$ cat src/rtl/ifu.sv
// ---------------------------------------------------------------------------
// ifu: instruction fetch unit.
//
// A two-state fetch sequencer. In REQ it requests the word at pc from
// instruction memory and waits, for any number of cycles, for imem_ack. The
// returned word is captured into instr and the unit moves to HOLD. In HOLD it
// presents instr/pc as valid until downstream asserts instr_ready. At that
// edge the unit samples npc_sel/zero, loads the next pc (sequential, beq
// target or j target) and returns to REQ.
//
// Ports
//   clk, rst_n           rising-edge clock, synchronous active-low reset
//   npc_sel, zero        branch/jump request and ALU equality flag (HOLD only)
//   imem_req, imem_addr  instruction memory request and word-aligned address
//   imem_ack, imem_rdata memory completion strobe and returned word
//   instr, instr_valid   held instruction and its valid flag
//   instr_ready          downstream has finished with instr
//   pc                   address of instr
//   opcode, funct        instr[31:26] and instr[5:0]
// ---------------------------------------------------------------------------
module ifu (
  input  logic        clk,
  input  logic        rst_n,
  input  logic        npc_sel,
  input  logic        zero,
  output logic        imem_req,
  output logic [31:0] imem_addr,
  input  logic        imem_ack,
  input  logic [31:0] imem_rdata,
  output logic [31:0] instr,
  output logic        instr_valid,
  input  logic        instr_ready,
  output logic [31:0] pc,
  output logic [5:0]  opcode,
  output logic [5:0]  funct
);

  localparam logic [31:0] ResetPc = 32'h0000_3000;
  localparam logic [5:0]  OpJ     = 6'b000010;

  typedef enum logic [0:0] {StReq, StHold} state_e;

  state_e      state_q, state_d;
  logic [31:0] pc_q, pc_d;
  logic [31:0] instr_q, instr_d;

  logic [31:0] pc4;
  logic [31:0] br_offset;
  logic [31:0] br_target;
  logic [31:0] j_target;
  logic [31:0] npc;

  // Next-pc datapath. Every add wraps modulo 2^32 by construction.
  always_comb begin
    pc4       = pc_q + 32'd4;
    br_offset = {{14{instr_q[15]}}, instr_q[15:0], 2'b00};
    br_target = pc4 + br_offset;
    j_target  = {pc4[31:28], instr_q[25:0], 2'b00};
    npc       = pc4;
    if (npc_sel) begin
      if (instr_q[31:26] == OpJ) begin
        npc = j_target;
      end else if (zero) begin
        npc = br_target;
      end
    end
  end

  // Next-state logic. Only the input relevant to the current state acts:
  // ack in REQ, ready in HOLD; everything else is ignored.
  always_comb begin
    state_d = state_q;
    pc_d    = pc_q;
    instr_d = instr_q;
    unique case (state_q)
      StReq: begin
        if (imem_ack) begin
          instr_d = imem_rdata;
          state_d = StHold;
        end
      end
      StHold: begin
        if (instr_ready) begin
          pc_d    = npc;
          state_d = StReq;
        end
      end
      default: state_d = StReq;
    endcase
  end

  always_ff @(posedge clk) begin
    if (!rst_n) begin
      state_q <= StReq;
      pc_q    <= ResetPc;
      instr_q <= 32'h0000_0000;
    end else begin
      state_q <= state_d;
      pc_q    <= pc_d;
      instr_q <= instr_d;
    end
  end

  // Outputs are decoded straight from the registers so nothing is X once a
  // reset edge has been seen.
  always_comb begin
    imem_req    = (state_q == StReq);
    instr_valid = (state_q == StHold);
    // pc is always word aligned; the low bits are tied off explicitly.
    imem_addr   = {pc_q[31:2], 2'b00};
    instr       = instr_q;
    pc          = pc_q;
    opcode      = instr_q[31:26];
    funct       = instr_q[5:0];
  end

endmodule

$ cat config.mk
export PLATFORM = asap7
export DESIGN_NAME = ifu
export DESIGN_NICKNAME = d
export VERILOG_FILES = /design/src/rtl/ifu.sv
export SDC_FILE = /design/constraint.sdc
export NUM_CORES = 1
export LEC_CHECK = 0
export BUFFER_PORTS_ARGS = -buffer_cell BUFx2_ASAP7_75t_R
export CORE_UTILIZATION = 55
export CORNER = TC
export DETAILED_ROUTE_END_ITERATION = 16
export PLACE_DENSITY = 0.88
export SETUP_SLACK_MARGIN = 5.0
export SKIP_LAST_GASP = 1
export SYNTH_ARGS = -nofsm -noshare
export SYNTH_HDL_FRONTEND = slang
export SYNTH_SLANG_ARGS = --single-unit
$ cat constraint.sdc
# times in ps, capacitances in fF
create_clock -name clk -period 865 [get_ports clk]
set_clock_uncertainty 20 [all_clocks]
set_input_delay 173 -clock clk [delete_from_list [all_inputs] [get_ports clk]]
set_output_delay 173 -clock clk [all_outputs]
set_load 1 [all_outputs]
# Word-level counts from Yosys, hierarchy flattened

Cells that the tools add are included.

Register bits after elaboration: 65
Bits of input ports: 38
Output and inout bits: 110
Logic and storage cells: 15

Add/sub/neg operators: 2
Equality and inequality tests: 1
Muxes and demuxes: 6
Bitwise gates (word level): 1
Reduce and logical (&&, ||, !) cells: 2

Operators with widths:

| cell                  | number |
|---|---|
| $mux 32               | 3 |
| $add 32x3->32 const B | 1 |
| $add 32x32->32        | 1 |
| $eq 6x2->1 const B    | 1 |
| $reduce_and 2->1      | 2 |
| $mux 1                | 2 |
| $pmux 1 s2            | 1 |
| $not 1->1             | 1 |

# Logic depth before layout (Yosys ltp)

Gate-level depths: netlist of the first run.

Depth in word-level cells: 5
Mapped depth: 16
Depth with buffers taken out: 14

# Least setup slack after synthesis of the first run

No wires, ideal clock.

Kind: reg-to-reg
Start point: reg pc_q[8], in the netlist pc[8]
End point: reg pc_q[31], in the netlist pc[31]
Arrival time: 515.7 ps
Required time: 824.9 ps
Setup slack: 309.2 ps
Cell stages (with the launch flop): 16
Path buffers: 3
Clock period less this slack: 555.8 ps
Cell sequence: DFFHQNx1 -> BUFx6f -> OR4x1 -> BUFx6f -> OR4x1 -> OR5x1 -> OR4x1 -> BUFx3 -> NOR2x1 -> XNOR2x2 -> OA21x2 -> OAI22x1 -> AND4x2 -> OR3x1 -> AO31x2 -> AND3x2

Longest elaborated chain between the ends: 5

RTL lines:

| element                | line | text |
|---|---|---|
| from (decl)            | 44   | `logic [31:0] pc_q, pc_d;` |
| from (signal assigned) | 95   | `pc_q <= ResetPc;` |
| from (signal assigned) | 99   | `pc_q <= pc_d;` |
| $add 32x3->32 *        | 55   | `pc4 = pc_q + 32'd4;` |
| $add 32x32->32         | 57   | `br_target = pc4 + br_offset;` |
| $mux 32                | 63   | `end else if (zero) begin` |
| $mux 32                | 61   | `if (instr_q[31:26] == OpJ) begin` |
| $mux 32 *              | 60   | `if (npc_sel) begin` |

Mark *: on every way between the ends. The rest lies on a longest branch, timed or not.
A chain may end at the register's enable or synchronous reset.

# Final worst setup path of the first run

Start point: reg pc_q[7], in the netlist pc[7]
End point: reg pc_q[31], in the netlist pc[31]

Same word-level chain as after synthesis.

==> Flow_metrics.wiki, run 1 <==
{| class="wikitable"
! Metric !! Value
|-
| Number of nets in the layout || roughly 980
|-
| Resized Gates After CTS || 0
|-
| Req. time, crit path || around 900 ps
|-
| Post-route antenna net violation count || 0
|-
| HPWL after detailed placement || roughly 1800 um
|-
| Distinct cell type count after synthesis || 50
|-
| Multi-input logic area || 71.1 um^2
|-
| Master of the slowest instance on the critical path || OR5x1_ASAP7_75t_R
|-
| Final TNS setup || 0 ps
|-
| Count of H-tree levels built during CTS || 3
|-
| Clk sinks || 63
|-
| Total design power || ~290 uW
|-
| Peak fanout along the critical path || 11
|-
| Vias post-DR || around 8,600
|-
| Leakage power || between 90 and 100 nW
|-
| FF+latch count, synth || between 60 and 70
|-
| Proportion of synthesized flip-flops having asynchronous set or reset || 0
|-
| Relative slew slack || 0.279
|-
| Number of design rule violations left after detail routing || 0
|-
| Maximum number of pins on one net before global-route repair || 65
|-
| Die footprint || between 200 and 250 um^2
|-
| Leading cell types by total area after synthesis || DFFHQNx1_ASAP7_75t_R (18%), BUFx2_ASAP7_75t_R (7.2%), OA211x2_ASAP7_75t_R (6.2%)
|-
| Post-synth design cell area || about 100 um^2
|-
| Leftover overflow at the end of global routing || 0
|-
| Vias per std cell || 8.21
|-
| Arrival time of data at the critical path endpoint || 739 ps
|-
| Max incr delay on CP || between 90 and 100 ps
|-
| Drt wl/cell || 2.37 um
|-
| Total wirelength of the detailed-routed design || between 2000 and 2500 um
|-
| Antenna diodes || 0
|-
| Most instantiated library cell after synthesis || BUFx2_ASAP7_75t_R
|-
| Setup repair after global routing missed its margin || false
|-
| Critical-path cell list || OR4x1 > OR4x1 > OR5x1 > OR4x1 > NOR2x1 > XNOR2x2 > OA21x2 > OAI22x1 > AND4x2 > OR3x1 > AO31x2 > AND3x2
|-
| Global-route usage over all layers || 0.120
|-
| Category of cells accounting for the largest share of critical-path delay || simple AND/OR/NAND/NOR gates
|-
| Largest buffer count on any clock path || 2
|-
| Kind of critical path || reg -> reg
|-
| Crit share post-route || 0.816
|-
| Initial DRC Count || ~310
|-
| Hold violation count in the final report || 0
|-
| Upper clock frequency limit || 1420 MHz
|-
| Count of maximum capacitance violations || 0
|-
| List of most frequent post-synthesis cells || BUFx2_ASAP7_75t_R (101), INVx1_ASAP7_75t_R (82), NAND2x1_ASAP7_75t_R (67)
|-
| Worst IR Drop VDD || 0.00107 V
|-
| Most used flip-flop cell after synthesis || DFFHQNx1_ASAP7_75t_R
|-
| Fin area || 109 um^2
|-
| First-pass detailed-route iteration total || 4
|-
| Post-CTS Hold Fix Bufs || 0
|-
| Die boundary width || between 15 and 20 um
|-
| CP Buf/Inv Count || 0
|-
| Starting density of the core || 0.556
|-
| First-pass GRT wire length || approximately 3800 um
|-
| Post-place instance area || between 100 and 150 um^2
|-
| Proportion of netlist area held by the largest area contributor || 0.181
|-
| Vias in the first global route || between 7,000 and 8,000
|-
| Post-synthesis sequential area ratio || 0.181
|-
| Startpoint class of the critical path || flip-flop
|-
| I/O Buffers || about 140
|-
| Layout Area Growth over Synthesis || 7.57%
|-
| Core Rows || 50
|-
| Latest clock arrival within the worst-skew pair || 65 ps
|-
| Ratio of cells with drive above 1 in the final layout || 0.427
|-
| Class of the tightest hold or removal check || reg -> reg
|-
| Final-layout worst hold slack || ~48 ps
|-
| Seq. cell area || between 15 and 20 um^2
|-
| Y dimension of the die || 15.6 um
|-
| Ys Warns || 1
|-
| Leading area contributor after synthesis || DFFHQNx1_ASAP7_75t_R
|-
| # setup viols final || 0
|-
| CORE AREA || about 180 um^2
|-
| Number of placed I/O pins || approximately 150
|-
| Endpoint type of the worst setup path || flip-flop
|-
| Top cell by count, worst path || OR4x1_ASAP7_75t_R
|-
| Clock Tree Root || BUFx4_ASAP7_75t_R
|-
| Pins over their slew limit || 0
|-
| Run status || complete, no violations
|-
| RD Place Congestion || between 0.5 and 0.6
|-
| Power density normalized to cell area || between 2000 and 3000 nW/um^2
|-
| Clock transition at path regs || between 20 and 25 ps
|-
| Post-CTS Setup Bufs || 0
|-
| Synthesized instance count || about 900
|-
| Mean Syn Cell Area || 0.114 um^2
|-
| Tightest Pin Transition || about 230 ps
|-
| FILL cells || about 970
|-
| Cts bufs inserted || 9
|-
| Clock period minus final worst setup slack || just over 700 ps
|-
| CTS tree || built
|}
-- final timing paths --
check	from	endpoint	slack [ps]	cells after the start
min	pc[9]	pc[9]	48	1
min reg2reg	pc[9]	pc[9]	48	1
max	pc[7]	pc[31]	159	12
max reg2reg	pc[7]	pc[31]	159	12
-- kinds of logic after synthesis --
kind of cell,count (synthesis),synth area share
and+or+nand+nor,302,0.284
buffers and inverters,194,0.120
adders and majority gates,7,0.0105
xor gates and xnor gates,44,0.0698
AOI/OAI and AO/OA,284,0.335
DFF,63,0.181
other,1,0.000430
-- layout by cell type (no fill, tap or decap), types with 8 or more instances in the layout --
cell type             count
AND2x2_ASAP7_75t_R       36
AND3x1_ASAP7_75t_R       27
AND4x1_ASAP7_75t_R       27
AO21x1_ASAP7_75t_R       52
AO221x1_ASAP7_75t_R      19
AOI211x1_ASAP7_75t_R      9
AOI21x1_ASAP7_75t_R      17
BUFx2_ASAP7_75t_R       143
BUFx4_ASAP7_75t_R         9
DFFHQNx1_ASAP7_75t_R     62
INVx1_ASAP7_75t_R        82
NAND2x1_ASAP7_75t_R      67
NOR2x1_ASAP7_75t_R       29
NOR3x1_ASAP7_75t_R        8
OA211x2_ASAP7_75t_R      54
OA21x2_ASAP7_75t_R       57
OAI21x1_ASAP7_75t_R      32
OR2x2_ASAP7_75t_R        18
OR3x1_ASAP7_75t_R        40
OR4x1_ASAP7_75t_R        24
XNOR2x2_ASAP7_75t_R      38
-- registers in the layout, indices dropped and copies added, names as in the netlist --
register / flops
pc: 30
instr_valid: 1
instr: 32
-- area by class of cell --
cell class / instances / area share
Clock buffer: 11 / 0.0164
Clock inverter: 5 / 0.00653
Inverter: 82 / 0.0328
Multi-Input combinational cell: 637 / 0.650
Sequential cell: 63 / 0.168
Tap cell: 100 / 0.0266
Tie cell: 4 / 0.00160
Timing Repair Buffer: 147 / 0.0984
-- power breakdown --
| part | total (mW) | internal, mW | switching [mW] |
|---|---|---|---|
| clock | 0.0840 | 0.0452 | 0.0388 |
| combinational | 0.0992 | 0.0484 | 0.0507 |
| sequential | 0.103 | 0.0934 | 0.0100 |
| total | 0.287 | 0.187 | 0.0996 |
-- per-stage QoR --
step | setup WS [ps] | util | std cells
2_1_floorplan | 309 | - | 898
3_5_place_dp | 168 | 0.585 | 1033
6_report | 159 | 0.598 | 1049
3_3_place_gp | 173 | 0.585 | 1033
5_1_grt | 144 | 0.598 | 1049
4_1_cts | 167 | 0.598 | 1049
-- layer usage --
metal,track usage,wire (um),vias to the layer above
M3,0.252,1230,727
M4,0.0452,370,99
M5,0.0266,76,0
M6,0,0,0
M1,-,-,3250
M2,0.259,803,4533
M7,0,0,-
Power figures use the tool's default switching activity.
==> inputs of run 2 (changes only) <==
- CORE_UTILIZATION: 55 -> 52
- PLACE_DENSITY: 0.88 -> 0.87
- clock period: 865 -> 600 ps (I/O delays scaled with it)
==> run 2 against run 1 <==
Effect of this change:
- utilization down 1.7 points
- final cell count up 2.1%
- largest cell class unchanged
- flip-flop and latch count unchanged
==> Flow_metrics.wiki, run 2 (synthesis results as in run 1) <==
{| class="wikitable"
! Metric !! Value
|-
| CTS tree || built
|-
| Number of design rule violations left after detail routing || 0 (unchanged)
|-
| Worst setup margin || 15.2 ps (-144 ps)
|-
| CP Buf/Inv Count || 1 (+1)
|-
| Ratio of cells with drive above 1 in the final layout || 0.440 (+0.0129)
|-
| Starting density of the core || 0.530 (-0.0257)
|-
| Die boundary width || 16.0 um (+2.5%)
|-
| RD Place Congestion || 0.592 (+0.77%)
|-
| Tightest Pin Transition || 226 ps (-4.27 ps)
|-
| R2r worst-path depth || 13 (+1)
|-
| Vias post-DR || 8,944 (+3.9%)
|-
| First-pass detailed-route iteration total || 4 (unchanged)
|-
| Class of the tightest hold or removal check || reg -> reg
|-
| First-pass GRT wire length || 3960 um (+3.0%)
|-
| Pins over their slew limit || 0 (unchanged)
|-
| Latest clock arrival within the worst-skew pair || 65 ps (about the same)
|-
| Req. time, crit path || 633 ps (-265 ps)
|-
| Critical-path cell list || OR4x1 > BUFx3 > NOR3x1 > XNOR2x2 > OA33x2 > AND2x2 > OAI21x1 > AOI211x1 > AO31x2 > OR4x1 > NAND2x1 > OA21x2 > AND4x2
|-
| Global-route usage over all layers || 0.118 (-0.00196)
|-
| Cts bufs inserted || 9 (unchanged)
|-
| Clk sinks || 63 (unchanged)
|-
| Total wirelength of the detailed-routed design || 2600 um (+4.7%)
|-
| Upper clock frequency limit || 1710 MHz (+21%)
|-
| Category of cells accounting for the largest share of critical-path delay || simple AND/OR/NAND/NOR gates
|-
| Setup repair after global routing missed its margin || false
|-
| Cell depth of the worst setup path || 13 (+1)
|-
| HPWL after detailed placement || 1940 um (+5.2%)
|-
| Endpoint of the most critical setup path || pc[29]
|-
| Vias in the first global route || 7,825 (-0.20%)
|-
| Endpoint type of the worst setup path || flip-flop
|-
| Antenna diodes || 0 (unchanged)
|-
| Number of nets in the layout || 1,005 (+2.1%)
|-
| I/O Buffers || 143 (unchanged)
|-
| Fin area || 111 um^2 (+1.8%)
|-
| GR Util M4 || 0.0313 (-0.0139)
|-
| Clock Tree Root || BUFx4_ASAP7_75t_R
|-
| Number of flip-flops under the largest register name || 32 (unchanged)
|-
| Die footprint || 256 um^2 (+5.0%)
|-
| Core Rows || 51 (+2.0%)
|-
| Arrival time of data at the critical path endpoint || 618 ps (-121 ps)
|-
| Number of placed I/O pins || 148 (unchanged)
|-
| Count of H-tree levels built during CTS || 3 (unchanged)
|-
| Maximum number of pins on one net before global-route repair || 57 (-12%)
|-
| Post-route antenna net violation count || 0 (unchanged)
|-
| Drt wl/cell || 2.43 um (+2.5%)
|-
| Layout Area Growth over Synthesis || 9.54%
|-
| Post-CTS Hold Fix Bufs || 0 (unchanged)
|-
| Vias per std cell || 8.35 (+1.8%)
|-
| Clock transition at path regs || 26 ps (about the same)
|-
| Hold violation count in the final report || 0 (unchanged)
|-
| Master of the slowest instance on the critical path || DFFHQNx2_ASAP7_75t_R
|-
| Clock period minus final worst setup slack || 585 ps (-121 ps)
|-
| Power density normalized to cell area || 3840 nW/um^2 (+47%)
|-
| Startpoint class of the critical path || flip-flop
|-
| Commonest cells after routing, fill and taps aside || BUFx2_ASAP7_75t_R (143), INVx1_ASAP7_75t_R (82), NAND2x1_ASAP7_75t_R (67)
|-
| # setup viols final || 0 (unchanged)
|-
| Global routing usage on M3 || 0.241 (-0.0110)
|-
| Final TNS setup || 0 ps (unchanged)
|-
| Y dimension of the die || 16.0 um (+2.5%)
|-
| Worst slack at placement || 22.4 ps (-146 ps)
|-
| Max incr delay on CP || 76 ps (-17 ps)
|-
| Crit share post-route || 0.975 (+0.159)
|-
| Timing startpoint of the critical path || pc[2]
|-
| Top cell by count, worst path || OR4x1_ASAP7_75t_R
|-
| Count of maximum capacitance violations || 0 (unchanged)
|-
| Leakage power || 104 nW (+4.5%)
|-
| CORE AREA || 192 um^2 (+4.8%)
|-
| Run status || complete, no violations
|-
| Peak fanout along the critical path || 16 (+5)
|-
| Endpoint of the worst-slack reg-to-reg timing path || pc[29]
|-
| Worst IR Drop VDD || 0.00158 V (+47%)
|-
| Relative slew slack || 0.292 (+0.0133)
|-
| R2R Path Start || pc[2]
|-
| Kind of critical path || reg -> reg
|-
| Most common cell after layout, fill and taps aside || BUFx2_ASAP7_75t_R
|-
| Post-place instance area || 109 um^2 (+1.9%)
|-
| Layer with the highest usage || M2
|-
| Initial DRC Count || 230 (-27%)
|-
| GR Layer Usage M2 || 0.269 (+0.0103)
|-
| FF-to-FF setup slack || 15 ps (-144 ps)
|-
| Largest buffer count on any clock path || 2 (unchanged)
|-
| Leftover overflow at the end of global routing || 0 (unchanged)
|}
run 2: changes by cell type in the layout (fill, tap and decap cells not counted), sizes merged:
cell | before | now
BUF | 158 | 181
CKINVDC | 1 | 0
INV | 86 | 84
run 2: per-stage QoR:
stage / instances / hold slack [ps] / total power [mW] / util
after floorplan: 898 / 44.9 / 0.273 / -
after global placement: 1056 / 50.7 / 0.296 / 0.568
after detailed placement: 1056 / 51.6 / 0.298 / 0.568
after CTS: 1071 / 51.4 / 0.427 / 0.581
after global routing: 1071 / 53.8 / 0.439 / 0.581
final: 1071 / 51.6 / 0.428 / 0.581
run 2: timing repair:
item                                    4_1_cts  5_1_grt
endpoints found under the hold margin         0        0
endpoints found under the setup margin        0        1
setup buffers                                 0        0
resized for setup                             0        1
run 2: cell type report:
class | instances | area, um^2
clock inverters | 2 | 0.146
clock buffers | 13 | 2.35
inverters | 82 | 3.59
flip-flops and latches | 63 | 18.4
fillers | 972 | 80.4
repair buffers | 168 | 12.7
well taps | 102 | 2.97
multi-input cells | 637 | 71.1
tie cells | 4 | 0.175
run 2: worst min path at each step:
stage                     startpoint  endpoint  slack (ps)  depth (start not counted)
after floorplan                pc[9]     pc[9]          45                          2
after global placement        pc[30]    pc[30]          51                          1
after detailed placement      pc[30]    pc[30]          52                          1
after CTS                     pc[30]    pc[30]          51                          1
after global routing          pc[30]    pc[30]          54                          1
final                         pc[30]    pc[30]          52                          1
run 2: layer usage:
| layer | up-vias | part of all wire | wire, um |
|---|---|---|---|
| M4 | 100 | 0.14 | 365 |
| M1 | 3291 | - | - |
| M7 | - | 0 | 0 |
| M6 | 0 | 0 | 0 |
| M2 | 4699 | 0.34 | 885 |
| M5 | 0 | 0.033 | 85 |
| M3 | 854 | 0.49 | 1270 |
run 2: report_power, final:
group / internal [mW] / switching, mW / leakage, nW
Combinational: 0.0711 / 0.0757 / 86.5
Sequential: 0.135 / 0.0129 / 14.2
Clock: 0.0809 / 0.0528 / 3.51
==> inputs of run 3 (changes only) <==
- ABC_AREA: not set -> 1
==> run 3 against run 2 <==
Effect of this change:
- die area is 1.4% higher
- combinational power is 8% higher
- utilization is 0.87 points higher
- area after synthesis is 1.6% higher
- non-clock buffer count is 15 lower
- routed wire length is 3.8% lower
- critical endpoint is now pc[27]
- largest power group is now combinational logic
==> Flow_metrics.wiki, run 3 <==
{| class="wikitable"
! Metric !! Value
|-
| Crit share post-route || 0.913 (-0.0622)
|-
| Leftover overflow at the end of global routing || 0 (unchanged)
|-
| Clk sinks || 63 (unchanged)
|-
| Starting density of the core || 0.535 (+0.00452)
|-
| Category of cells accounting for the largest share of critical-path delay || simple AND/OR/NAND/NOR gates
|-
| Maximum number of pins on one net before global-route repair || 41 (-28%)
|-
| Proportion of synthesized flip-flops having asynchronous set or reset || 0 (unchanged)
|-
| Largest buffer count on any clock path || 2 (unchanged)
|-
| List of most frequent post-synthesis cells || INVx1_ASAP7_75t_R (145), NAND2x1_ASAP7_75t_R (124), NOR2x1_ASAP7_75t_R (80)
|-
| Endpoint of the worst-slack reg-to-reg timing path || pc[27]
|-
| Post-synthesis share of cell area spent on and, or, nand and nor gates || 0.291 (+0.00714)
|-
| Most common cell after layout, fill and taps aside || INVx1_ASAP7_75t_R
|-
| Clock period minus final worst setup slack || 548 ps (-37.3 ps)
|-
| RD Place Congestion || 0.589 (-0.47%)
|-
| Worst Hold Endpoint || pc[23]
|-
| First-pass detailed-route iteration total || 6 (+2)
|-
| Kind of critical path || reg -> reg
|-
| Fraction of the mapped netlist area in adder cells || 0.00775 (-0.00271)
|-
| Clock Tree Root || BUFx4_ASAP7_75t_R
|-
| Ys Warns || 1 (unchanged)
|-
| HPWL after detailed placement || 1970 um (+1.4%)
|-
| Number of placed I/O pins || 148 (unchanged)
|-
| Multi-input logic area || 72.0 um^2 (+1.2%)
|-
| Run status || complete, no violations
|-
| Antenna diodes || 0 (unchanged)
|-
| Ratio of cells with drive above 1 in the final layout || 0.343 (-0.0970)
|-
| Final TNS setup || 0 ps (unchanged)
|-
| Hold-critical path depth || 1 (unchanged)
|-
| FF+latch count, synth || 63 (unchanged)
|-
| Resized Gates After CTS || 0 (unchanged)
|-
| Relative slew slack || 0.413 (+0.120)
|-
| Tightest Pin Transition || 188 ps (-38.5 ps)
|-
| Clock transition at path regs || 24 ps (-2 ps)
|-
| Cts bufs inserted || 9 (unchanged)
|-
| Req. time, crit path || 633 ps (about the same)
|-
| Xor/xnor share of the synthesized area || 0.0778 (+0.00804)
|-
| Setup repair after global routing missed its margin || false
|-
| Vias post-DR || 8,265 (-7.6%)
|-
| Post-synthesis sequential area ratio || 0.178 (-0.00290)
|-
| Synthesized instance count || 943 (+5.4%)
|-
| Main combinational cell family by area after synthesis || compound AO/OA/AOI/OAI gates
|-
| Count of H-tree levels built during CTS || 3 (unchanged)
|-
| Global-route usage over all layers || 0.116 (-0.00180)
|-
| Worst IR Drop VDD || 0.00140 V (-11%)
|-
| Die footprint || 259 um^2 (+1.4%)
|-
| Final-layout worst hold slack || 38.7 ps (-12.9 ps)
|-
| Proportion of netlist area held by the largest area contributor || 0.178 (-0.00290)
|-
| Leakage power || 99.7 nW (-4.3%)
|-
| CTS tree || built
|-
| R2R Path Start || pc[2]
|-
| # setup viols final || 0 (unchanged)
|-
| Total wirelength of the detailed-routed design || 2500 um (-3.8%)
|-
| Seq. cell area || 18.4 um^2 (-0.16%)
|-
| CP Buf/Inv Count || 2 (+1)
|-
| Worst hold start || pc[23]
|-
| Vias per std cell || 7.26 (-13%)
|-
| CORE AREA || 193 um^2 (+0.78%)
|-
| Number of flip-flops under the largest register name || 32 (unchanged)
|-
| Core Rows || 51 (unchanged)
|-
| Post-CTS Setup Bufs || 0 (unchanged)
|-
| Endpoint type of the worst setup path || flip-flop
|-
| FILL cells || 983 (+1.1%)
|-
| Max incr delay on CP || 73 ps (-3 ps)
|-
| Commonest cells after routing, fill and taps aside || INVx1_ASAP7_75t_R (145), BUFx2_ASAP7_75t_R (144), NAND2x1_ASAP7_75t_R (124)
|-
| I/O Buffers || 143 (unchanged)
|-
| Distinct cell type count after synthesis || 41 (-18%)
|-
| Power density normalized to cell area || 3810 nW/um^2 (-0.79%)
|-
| Critical-path cell list || NOR2x2 > NAND2x2 > NOR2x2 > NAND2x2 > NOR2x1 > INVx2 > NAND2x2 > NAND2x1 > NAND2x2 > INVx2 > NAND2x1 > NOR2x1 > NAND2x1 > NOR2x1 > NOR2x1 > OAI21x1 > XNOR2x1 > OAI21x1 > AOI21x1
|-
| Post-CTS Hold Fix Bufs || 0 (unchanged)
|-
| Peak fanout along the critical path || 13 (-3)
|-
| Upper clock frequency limit || 1830 MHz (+6.8%)
|-
| Most used flip-flop cell after synthesis || DFFHQNx1_ASAP7_75t_R
|-
| Arrival time of data at the critical path endpoint || 581 ps (-38 ps)
|-
| Count of maximum capacitance violations || 0 (unchanged)
|-
| Latest clock arrival within the worst-skew pair || 65 ps (about the same)
|-
| FF-to-FF setup slack || 52 ps (+37 ps)
|-
| Worst setup margin || 52.5 ps (+37.3 ps)
|-
| Initial DRC Count || 177 (-23%)
|-
| Worst slack at placement || 56.1 ps (+33.7 ps)
|-
| R2r worst-path depth || 19 (+6)
|-
| Hold violation count in the final report || 0 (unchanged)
|-
| Drt wl/cell || 2.20 um (-9.5%)
|-
| Most instantiated library cell after synthesis || INVx1_ASAP7_75t_R
|-
| Master of the slowest instance on the critical path || DFFHQNx1_ASAP7_75t_R
|-
| Class of the tightest hold or removal check || reg -> reg
|-
| Post-synth design cell area || 103 um^2 (+1.6%)
|-
| Leading area contributor after synthesis || DFFHQNx1_ASAP7_75t_R
|-
| Vias in the first global route || 7,799 (-0.33%)
|-
| First-pass GRT wire length || 3890 um (-1.6%)
|-
| Y dimension of the die || 16.1 um (+0.71%)
|-
| Compound-Gate Fraction of Synth Area || 0.320 (-0.0154)
|-
| Mean Syn Cell Area || 0.110 um^2 (-3.5%)
|-
| Number of design rule violations left after detail routing || 0 (unchanged)
|-
| Post-route antenna net violation count || 0 (unchanged)
|-
| Number of nets in the layout || 1,071 (+6.6%)
|-
| Startpoint class of the critical path || flip-flop
|-
| Leading cell types by total area after synthesis || DFFHQNx1_ASAP7_75t_R (18%), NAND2x1_ASAP7_75t_R (10%), OAI21x1_ASAP7_75t_R (7.4%)
|-
| Layout Area Growth over Synthesis || 10.2%
|-
| Pins over their slew limit || 0 (unchanged)
|-
| Die boundary width || 16.1 um (+0.71%)
|}
run 3: through the flow:
| step | total power, mW | utilization | cell area, um^2 | std cells |
|---|---|---|---|---|
| 2_1_floorplan | 0.283 | - | 104 | 946 |
| 3_3_place_gp | 0.308 | 0.577 | 112 | 1122 |
| 3_5_place_dp | 0.310 | 0.577 | 112 | 1122 |
| 4_1_cts | 0.434 | 0.590 | 114 | 1138 |
| 5_1_grt | 0.445 | 0.590 | 114 | 1138 |
| 6_report | 0.434 | 0.590 | 114 | 1138 |
run 3: final cells by class:
type / count / area share
Multi-Input combinational cell: 648 / 0.631
Tie cell: 4 / 0.00153
Clock inverter: 2 / 0.00128
Timing Repair Buffer: 153 / 0.0991
Inverter: 152 / 0.0596
Sequential cell: 63 / 0.161
Clock buffer: 14 / 0.0199
Tap cell: 102 / 0.0261
run 3: routing by layer:
metal	share of wire	wire, um	vias up	GRT usage
M7	0	0	-	0
M6	0	0	0	0
M5	0.034	86	2	0.0317
M4	0.14	356	102	0.0417
M3	0.49	1220	634	0.238
M2	0.33	836	4339	0.253
M1	-	-	3188	-
run 3: worst max-delay path by stage:
stage | endpoint | startpoint | cells after the start
3_3_place_gp | pc[30] | pc[2] | 19
3_5_place_dp | pc[27] | pc[2] | 19
5_1_grt | pc[30] | pc[2] | 19
4_1_cts | pc[27] | pc[2] | 19
6_report | pc[27] | pc[2] | 19
2_1_floorplan | pc[30] | pc[2] | 14
run 3: worst register-to-register path, delay by kind of cell, from the launching register on:
kind	cells	stage delay (ps)
AO/OA/AOI/OAI	3	47
XOR/XNOR	1	25
flip-flops	1	73
AND/OR/NAND/NOR	13	334
buffers and inverters	2	36
run 3: power by group:
group | switching, mW | total [mW] | internal, mW
Clock | 0.0520 | 0.129 | 0.0768
Sequential | 0.0114 | 0.146 | 0.135
Combinational | 0.0908 | 0.159 | 0.0684
Total | 0.154 | 0.434 | 0.280
run 3: cells by family (layout without fill, tap and decap cells):
family                   count (synthesis)  after routing
AO/OA/AOI/OAI                          294            294
XOR/XNOR                                50             50
adder cells (fa/ha/maj)                  5              5
buffers and inverters                  231            321
flip-flops                              63             63
other                                    1              4
AND/OR/NAND/NOR                        299            299
